`config.mk`:
```
export PLATFORM = ihp-sg13g2
export DESIGN_NAME = diffeq_solver_fx
export DESIGN_NICKNAME = d
export VERILOG_FILES = /design/src/rtl/diffeq_pkg.sv /design/src/rtl/diffeq_solver_fx_mul.sv /design/src/rtl/diffeq_solver_fx.sv
export SDC_FILE = /design/constraint.sdc
export NUM_CORES = 2
export LEC_CHECK = 0
export BUFFER_PORTS_ARGS = -buffer_cell sg13g2_buf_4
export CAP_MARGIN = 20
export CORE_UTILIZATION = 45
export DETAILED_ROUTE_END_ITERATION = 12
export SLEW_MARGIN = 25
export SYNTH_ARGS = -nofsm -noshare
export SYNTH_HDL_FRONTEND = slang
export SYNTH_SLANG_ARGS = --single-unit
export TNS_END_PERCENT = 5
```
`constraint.sdc`:
```
create_clock -name clk -period 7.6 [get_ports clk]
set_input_delay 1.52 -clock clk [delete_from_list [all_inputs] [get_ports clk]]
set_output_delay 1.52 -clock clk [all_outputs]
set_load 0.005 [all_outputs]
```
`src/rtl/diffeq_pkg.sv`:
```
// Shared FSM state encoding and saturation bound helpers for the fixed-point ODE solver.
package diffeq_pkg;

  typedef enum logic [2:0] {
    IDLE = 3'd0,
    C1   = 3'd1,
    C2   = 3'd2,
    C3   = 3'd3,
    C4   = 3'd4,
    DONE = 3'd5
  } state_t;

  function automatic longint sat_max(input int w);
    return (longint'(1) <<< (w - 1)) - longint'(1);
  endfunction

  function automatic longint sat_min(input int w);
    return -(longint'(1) <<< (w - 1));
  endfunction

endpackage

```
`src/rtl/diffeq_solver_fx_mul.sv`:
```
// fx_mul_sat: signed fixed-point multiply, floor shift by FRAC, saturate to WIDTH bits.
// Purely combinational; sat flags that the result was clipped.
module fx_mul_sat
  import diffeq_pkg::*;
#(
  parameter int WIDTH = 16,
  parameter int FRAC  = 8
) (
  input  logic signed [WIDTH-1:0] a,
  input  logic signed [WIDTH-1:0] b,
  output logic signed [WIDTH-1:0] p,
  output logic                    sat
);

  localparam int PW = 2 * WIDTH;
  localparam logic signed [PW-1:0] PMAX = PW'(sat_max(WIDTH));
  localparam logic signed [PW-1:0] PMIN = PW'(sat_min(WIDTH));

  logic signed [PW-1:0] ae, be, prod, shr;

  assign ae   = {{WIDTH{a[WIDTH-1]}}, a};
  assign be   = {{WIDTH{b[WIDTH-1]}}, b};
  assign prod = ae * be;
  assign shr  = prod >>> FRAC;

  always_comb begin
    sat = 1'b0;
    p   = shr[WIDTH-1:0];
    if (shr > PMAX) begin
      sat = 1'b1;
      p   = PMAX[WIDTH-1:0];
    end else if (shr < PMIN) begin
      sat = 1'b1;
      p   = PMIN[WIDTH-1:0];
    end
  end

endmodule

```
`src/rtl/diffeq_solver_fx.sv`:
```
// Forward-Euler solver for y'' + 3xy' + 3y = 0 in saturating fixed point.
// One iteration every four cycles (C1..C4), two shared multipliers, abortable.
module diffeq_solver_fx
  import diffeq_pkg::*;
#(
  parameter int WIDTH    = 16,
  parameter int FRAC     = 8,
  parameter int MAX_ITER = 255,
  parameter int CNT_W    = $clog2(MAX_ITER + 1)
) (
  input  logic                    clk,
  input  logic                    reset,
  input  logic                    start,
  input  logic                    abort,
  input  logic signed [WIDTH-1:0] x0,
  input  logic signed [WIDTH-1:0] y0,
  input  logic signed [WIDTH-1:0] u0,
  input  logic signed [WIDTH-1:0] dx,
  input  logic signed [WIDTH-1:0] a,
  output logic signed [WIDTH-1:0] x_out,
  output logic signed [WIDTH-1:0] y_out,
  output logic signed [WIDTH-1:0] u_out,
  output logic [CNT_W-1:0]        iter_count,
  output logic                    busy,
  output logic                    done,
  output logic                    ovf,
  output logic                    limit_hit
);

  localparam int EW = WIDTH + 2;
  localparam logic signed [EW-1:0] SMAX = EW'(sat_max(WIDTH));
  localparam logic signed [EW-1:0] SMIN = EW'(sat_min(WIDTH));

  function automatic logic signed [EW-1:0] ext(input logic signed [WIDTH-1:0] v);
    return {{2{v[WIDTH-1]}}, v};
  endfunction

  function automatic logic signed [WIDTH-1:0] clip(input logic signed [EW-1:0] v);
    if (v > SMAX) return SMAX[WIDTH-1:0];
    if (v < SMIN) return SMIN[WIDTH-1:0];
    return v[WIDTH-1:0];
  endfunction

  function automatic logic clipped(input logic signed [EW-1:0] v);
    return (v > SMAX) || (v < SMIN);
  endfunction

  state_t state, state_nxt;

  logic signed [WIDTH-1:0] x, y, u, dx_r, a_r;
  logic signed [WIDTH-1:0] p1, t1, xn, p3, p4, p5, yn;
  logic [CNT_W-1:0]        cnt;

  logic signed [WIDTH-1:0] ma_a, ma_b, mb_a, mb_b, ma_p, mb_p;
  logic                    ma_sat, mb_sat;
  logic signed [EW-1:0]    xn_raw, t1_raw, yn_raw, um_raw, un_raw;
  logic [CNT_W-1:0]        cnt_nxt;
  logic                    cont_x, cnt_ok;

  // Operand steering: multiplier A serves C1/C2/C3, multiplier B only C2.
  always_comb begin
    ma_a = u;
    ma_b = dx_r;
    mb_a = t1;
    mb_b = y;
    case (state)
      C2:      begin ma_a = t1; ma_b = u; end
      C3:      begin ma_a = p3; ma_b = x; end
      default: ;
    endcase
  end

  fx_mul_sat #(.WIDTH(WIDTH), .FRAC(FRAC)) u_mul_a (
    .a(ma_a), .b(ma_b), .p(ma_p), .sat(ma_sat)
  );

  fx_mul_sat #(.WIDTH(WIDTH), .FRAC(FRAC)) u_mul_b (
    .a(mb_a), .b(mb_b), .p(mb_p), .sat(mb_sat)
  );

  assign xn_raw  = ext(x) + ext(dx_r);
  assign t1_raw  = ext(dx_r) + (ext(dx_r) <<< 1);
  assign yn_raw  = ext(y) + ext(p1);
  assign um_raw  = ext(u) - ext(p5);
  assign un_raw  = ext(clip(um_raw)) - ext(p4);
  assign cnt_nxt = cnt + CNT_W'(1);
  assign cont_x  = xn < a_r;
  assign cnt_ok  = cnt_nxt < CNT_W'(MAX_ITER);

  always_ff @(posedge clk or posedge reset) begin
    if (reset) state <= IDLE;
    else       state <= state_nxt;
  end

  always_comb begin
    state_nxt = state;
    busy      = (state != IDLE);
    done      = (state == DONE);
    case (state)
      IDLE:    if (start) state_nxt = (x0 >= a) ? DONE : C1;
      C1:      state_nxt = abort ? IDLE : C2;
      C2:      state_nxt = abort ? IDLE : C3;
      C3:      state_nxt = abort ? IDLE : C4;
      C4:      state_nxt = abort ? IDLE : ((cont_x && cnt_ok) ? C1 : DONE);
      DONE:    state_nxt = IDLE;
      default: state_nxt = IDLE;
    endcase
  end

  always_ff @(posedge clk or posedge reset) begin
    if (reset) begin
      x <= '0; y <= '0; u <= '0; dx_r <= '0; a_r <= '0;
      p1 <= '0; t1 <= '0; xn <= '0; p3 <= '0; p4 <= '0; p5 <= '0; yn <= '0;
      cnt <= '0; ovf <= 1'b0; limit_hit <= 1'b0;
    end else begin
      case (state)
        IDLE: if (start) begin
          x <= x0; y <= y0; u <= u0; dx_r <= dx; a_r <= a;
          cnt <= '0; ovf <= 1'b0; limit_hit <= 1'b0;
        end
        C1: if (!abort) begin
          p1 <= ma_p;
          t1 <= clip(t1_raw);
          xn <= clip(xn_raw);
          if (ma_sat || clipped(t1_raw) || clipped(xn_raw)) ovf <= 1'b1;
        end
        C2: if (!abort) begin
          p3 <= ma_p;
          p4 <= mb_p;
          if (ma_sat || mb_sat) ovf <= 1'b1;
        end
        C3: if (!abort) begin
          p5 <= ma_p;
          yn <= clip(yn_raw);
          if (ma_sat || clipped(yn_raw)) ovf <= 1'b1;
        end
        C4: if (!abort) begin
          x   <= xn;
          y   <= yn;
          u   <= clip(un_raw);
          cnt <= cnt_nxt;
          if (clipped(um_raw) || clipped(un_raw)) ovf <= 1'b1;
          // Only a count exit while x is still short of the bound is a limit hit.
          if (cont_x && !cnt_ok) limit_hit <= 1'b1;
        end
        default: ;
      endcase
    end
  end

  assign x_out      = x;
  assign y_out      = y;
  assign u_out      = u;
  assign iter_count = cnt;

endmodule
```
======== Word level (Yosys, flattened, before mapping) ========
Cells that the tools add are included.
Widths: inputs -> output; s select.
word-level totals
  flip-flop bits (word level) ............. 205
  input port bits ......................... 84
  output and inout port bits .............. 60
  logic and storage cells ................. 175
cells by class
  add/sub/neg operators ................... 6
  $mul .................................... 2
  order comparisons ....................... 17
  equality and inequality tests ........... 15
  multiplexer cells ....................... 94
  bitwise operators ....................... 1
  reductions and logical operators ........ 24
operators by type and width
  operator              number
  $mux 16               30
  $pmux 16 s2           5
  $gt 17x16->1 const B  4
  $lt 17x16->1 const B  4
  $mul 16x16->32        2
  $gt 24x16->1 const B  2
  $lt 24x16->1 const B  2
  $mux 1                46
  $add 16x16->17        2
  $sub 16x16->17        2
  $ne 2x2->1 const B    10
  $add 16x17->18        1
  $gt 18x16->1 const B  1
  $lt 18x16->1 const B  1
  $ge 16x16->1          1
  $lt 16x16->1          1
  $mux 8                2
  $pmux 8 s2            1
  $mux 3                5
  $pmux 3 s5            1
  $logic_or 1x1->1      10
  $reduce_and 10->1     1
  $add 8x1->8 const B   1
  $lt 8x8->1 const B    1
  16 further kinds      23

======== Longest topological paths before layout ========
  depth after elaboration ................. 18
  depth in mapped cells ................... 49
  gate-level depth less buffers ........... 36

======== Modules after synthesis ========
Synthesis repeated with hierarchy kept, for this count alone.
second synthesis, totals
  cell total of the unflattened synthesis .. 6875
  area, all modules ....................... 80052.9 um^2
modules (own cells, without submodules)
  module            instances  cells each  area an instance (um^2)  sequential area each (um^2)
  fx_mul_sat        2          2512        26939.1                  0.0
  diffeq_solver_fx  1          1851        26174.8                  10042.7

======== Worst setup path before layout ========
No wires, ideal clock.
  kind .................................... flip-flop to flip-flop
  start ................................... register state[1]
  end ..................................... register p1[14]
  setup time .............................. 0.122 ns
  arrival time ............................ 5.136 ns
  required time ........................... 7.478 ns
  path slack .............................. 2.342 ns
  cell stages (with the launch flop) ...... 46
  buffers on the path ..................... 10
  period minus slack after synthesis ...... 5.258 ns
  cell sequence ........................... dfrbpq_1 -> buf_8 -> nor2b_2 -> buf_16 -> mux2_1 -> buf_8 -> buf_8 -> nand2_1 -> xnor2_1 -> xnor2_1 -> buf_2 -> a21o_1 -> nand4_1 -> xnor2_1 -> xor2_1 -> xor2_1 -> xnor2_1 -> buf_4 -> (+10 left out) -> o21ai_1 -> a22oi_1 -> o21ai_1 -> and2_2 -> nor2_2 -> a21oi_2 -> o21ai_1 -> a221oi_1 -> buf_4 -> xor2_1 -> a21oi_2 -> a21o_1 -> nor4_2 -> nand2b_1 -> buf_8 -> buf_16 -> o21ai_1 -> mux2_1
between the ends
  cells in the longest elaborated chain, start to end .. 6
  elaborated cells between the ends (all ways) .. 11
  those cells by class .................... 1 x mul; 2 x order compare; 3 x eq/ne; 4 x mux; 1 x reduce/logical
ends and longest elaborated chain
  item                    line                        source
  from (decl)             diffeq_solver_fx.sv:48      state_t state, state_nxt;
  from (signal assigned)  diffeq_solver_fx.sv:92      else state <= state_nxt;
  $eq 3x2->1              diffeq_solver_fx.sv:66      case (state)
  $pmux 16 s2             diffeq_solver_fx.sv:66
  $mul 16x16->32          diffeq_solver_fx_mul.sv:23  assign prod = ae * be;
  $lt 24x16->1            diffeq_solver_fx_mul.sv:32  end else if (shr < PMIN) begin
  $mux 16                 diffeq_solver_fx_mul.sv:32
  $mux 16                 diffeq_solver_fx_mul.sv:29  if (shr > PMAX) begin
  to (signal assigned)    diffeq_solver_fx.sv:122     p1 <= ma_p;
  to (decl)               diffeq_solver_fx.sv:51      logic signed [WIDTH-1:0] p1, t1, xn, p3, p4, p5, yn;
Several ways; a longest one is shown, not always the timed one.
A chain may end at the register's enable or synchronous reset.

======== Final worst setup path ========
  start ................................... register state[1]
  end ..................................... register p5[7]
between the ends
  cells in the longest elaborated chain, start to end .. 6
  elaborated cells between the ends (all ways) .. 10
  those cells by class .................... 1 x mul; 2 x order compare; 2 x eq/ne; 4 x mux; 1 x reduce/logical
ends and longest elaborated chain
  item                                  line                                             source
  $eq 3x2->1, on equally long branches  diffeq_solver_fx.sv:66, diffeq_solver_fx.sv:116
  $pmux 16 s2                           diffeq_solver_fx.sv:66
  $mul 16x16->32                        diffeq_solver_fx_mul.sv:23
  $lt 24x16->1                          diffeq_solver_fx_mul.sv:32
  $mux 16                               diffeq_solver_fx_mul.sv:32
  $mux 16                               diffeq_solver_fx_mul.sv:29
  to (signal assigned)                  diffeq_solver_fx.sv:133                          p5 <= ma_p;
  to (decl)                             diffeq_solver_fx.sv:51
Several ways; a longest one is shown, not always the timed one.

==> impl_results.md <==
- Final RePlAce weighted congestion: 0.545
- Die ar.: 0.186 mm^2
- Tap cells: 0
- Slowest cell on the critical path: a221oi_1
- Metal4 Wirelength: 9810 um
- Crit Path Class: flip-flop to flip-flop
- Metal2 WL: 79800 um
- Cells after Synth: 6173
- Clock skew: 13.2 ps
- Worst slew margin: 75.7%
- Wire length per cell: 26.7 um
- Synth Area per Inst: 11.4 um^2
- Critical Path Source Type: flip-flop
- GR Overflow Total: 0
- DR iter-0 viols: 2334
- Post-route ant nets: 0
- Synth top area cells: xnor2_1 18%, dfrbpq_1 14%, nand2_1 10%
- Mapped Nets: 6257
- Post-synth top area share: 18.4%
- CTS root buffer: buf_16
- Clock Sinks: 205
- Vias per Instance: 6.39
- Outcome: completed
- CP most frequent cell: o21ai_1
- RSZ-0062 raised after global routing: true
- CTS tree: done
- Skew-Pair Late Insertion Delay: 260 ps
- Total track usage: 11.1%
- Max cap viols: 0
- Metal3 wire len: 74700 um
- Number of diodes: 0
- Largest stage delay on the critical path: 320 ps
- Final WL: 164000 um
- I/O Buffers: 143
- Sequential area share after synthesis: 14.2%
- Crit path capture type: flip-flop
- Most area-hungry cell type in the Yosys netlist: xnor2_1
- Yosys warns: 1
- DR pass1 iterations: 5
- CTS clk-pin slew, worst paths: 30 ps
- # setup viols final: 0
- Fin crit share: 91.7%
- Final worst path period need: 6970 ps
- Layout cell share with drive strength beyond 1: 3.64%
- FP Rows: 104
- Num CTS Buffers: 31
- Via count: 39300
- Area Growth Syn to Fin: 1.21%
- DRC Markers: 0
- Die span in y: 431 um
- Synth unique cells: 40
- F_max: 144 MHz
- Worst path buffer plus inverter count: 5
- Slew at the pin with the worst max-slew slack: 610 ps
- CP Data Arrival Time: 7080 ps
- Maximum fanout along the worst path: 8
- CTS H-tree depth: 2
- Clk buf depth: 3
- Worst Hold Class: flip-flop to flip-flop
- Vias in the first global route: 37500
- Slew Viols, Final: 0
- Worst EP required: 7710 ps
- Initial antenna violation count: 0
- Synthesized area: 0.0707 mm^2
- HPWL after detailed placement: 140000 um
- First-pass GRT wire length: 251000 um
- Die Wd: 431 um
- Nets: 6232
- Worst path top cell family by delay: compound AO/OA/AOI/OAI gates
- Largest net degree at the start of global routing: 9
- Ys flop type: dfrbpq_1
- Synth Register Bits: 205
- Final Hold Viols: 0
- Top Ports: 144
- Final setup margin: 633 ps
- Max-fanout violation count: 0
- Initial Utilization: 45.4%
- Worst slack, placed: 452 ps
- Total core area: 0.156 mm^2
cell families (layout without fill, tap and decap cells):
kind of cell | Yosys count | count (layout) | synth area share, %
buffers and inverters | 790 | 767 | 9.53
xor gates and xnor gates | 1201 | 1201 | 24.7
and+or+nand+nor | 2353 | 2353 | 27.0
muxes | 171 | 171 | 4.40
AOI/OAI and AO/OA | 1453 | 1453 | 20.2
DFF | 205 | 205 | 14.2
sequential cells by signal, indices dropped and copies added, names as in the netlist:
register,cells
p3,16
a_r,16
ovf,1
u_out,16
dx_r,16
p4,16
yn,16
iter_count,8
state,3
p1,16
y_out,16
p5,16
x_out,16
xn,16
limit_hit,1
mb_a,16
synthesized netlist by cell type (138+ instances only):
master / number
buf_1: 419
a21oi_1: 451
xnor2_1: 897
nor2_1: 477
nand2_1: 1021
mux2_1: 168
a21o_1: 138
xor2_1: 304
inv_1: 176
o21ai_1: 700
dfrbpq_1: 205
and2_1: 166
layout by cell type, fill, tap and decap left out, types with 7 or more instances in the layout:
cell type and count:
a221oi_1 61, a21o_1 138, xor2_1 304, a21oi_2 11, nand3_1 101, nor2b_1 97, nand2_1 1021, buf_1 408
nand2b_1 127, nor2_1 477, and2_1 166, mux2_1 168, a22oi_1 90, nor4_1 7, inv_1 177, and3_1 27
or4_1 7, or2_1 112, or3_1 16, a21oi_1 451, and4_1 7, nand4_1 61, nor3_1 90, dfrbpq_1 205
nand3b_1 11, nand2_2 15, o21ai_1 700, buf_4 144, buf_16 33, xnor2_1 897
worst min-delay path: cells and delay by family, from the launching register on:
family	cells	cell delay [ps]
AOI/OAI and AO/OA	1	40
DFF	1	170
and+or+nand+nor	1	30
path summary, 6_finish.rpt:
| path | cells after the start | to | startpoint | slack [ps] |
|---|---|---|---|---|
| min | 2 | yn[13]$_DFFE_PP0P_ | yn[13]$_DFFE_PP0P_ | 280 |
| max reg2reg | 40 | p5[7]$_DFFE_PP0P_ | state[1]$_DFFE_PP0P_ | 630 |
| max | 40 | p5[7]$_DFFE_PP0P_ | state[1]$_DFFE_PP0P_ | 630 |
| min in group asynchronous | 2 | a_r[1]$_DFFE_PP0P_ | reset | 1560 |
| max in group asynchronous | 9 | p5[7]$_DFFE_PP0P_ | reset | 4370 |
| min reg2reg | 2 | yn[13]$_DFFE_PP0P_ | yn[13]$_DFFE_PP0P_ | 280 |
stage by stage:
stage	area (um^2)	instances	hold WS (ps)	TNS [ps]	util, %
after CTS	71400	6144	284	0	45.9
after detailed placement	69900	6109	276	0	44.9
after floorplan	70700	6173	262	0	-
final	71500	6150	278	0	45.9
after global routing	71500	6150	299	-7.69	45.9
after global placement	69900	6109	272	0	44.9
final cells by class:
type,instances,area [um^2]
Inverter,177,965
Multi-Input combinational cell,5178,53900
Fill cell,9895,84200
Timing Repair Buffer,555,5110
Clock buffer,33,1500
Sequential cell,205,10000
Clock inverter,2,12.7
routing by layer:
metal | GRT usage [%] | share of wire (%) | vias up
Metal1 | - | - | 20200
Metal2 | 25.8 | 49 | 17900
Metal5 | 0 | 0.078 | -
Metal3 | 18.5 | 45 | 1075
Metal4 | 0.795 | 6.0 | 18
repair_timing:
action                     CTS  global route
gates resized for setup      0             2
setup endpoints to repair    0            54
hold buffers                 0             0
setup buffers                0             6
Power is left out: the tool's default activity adds up to more than one toggle a clock period on the data nets, which glitch-free logic cannot reach.
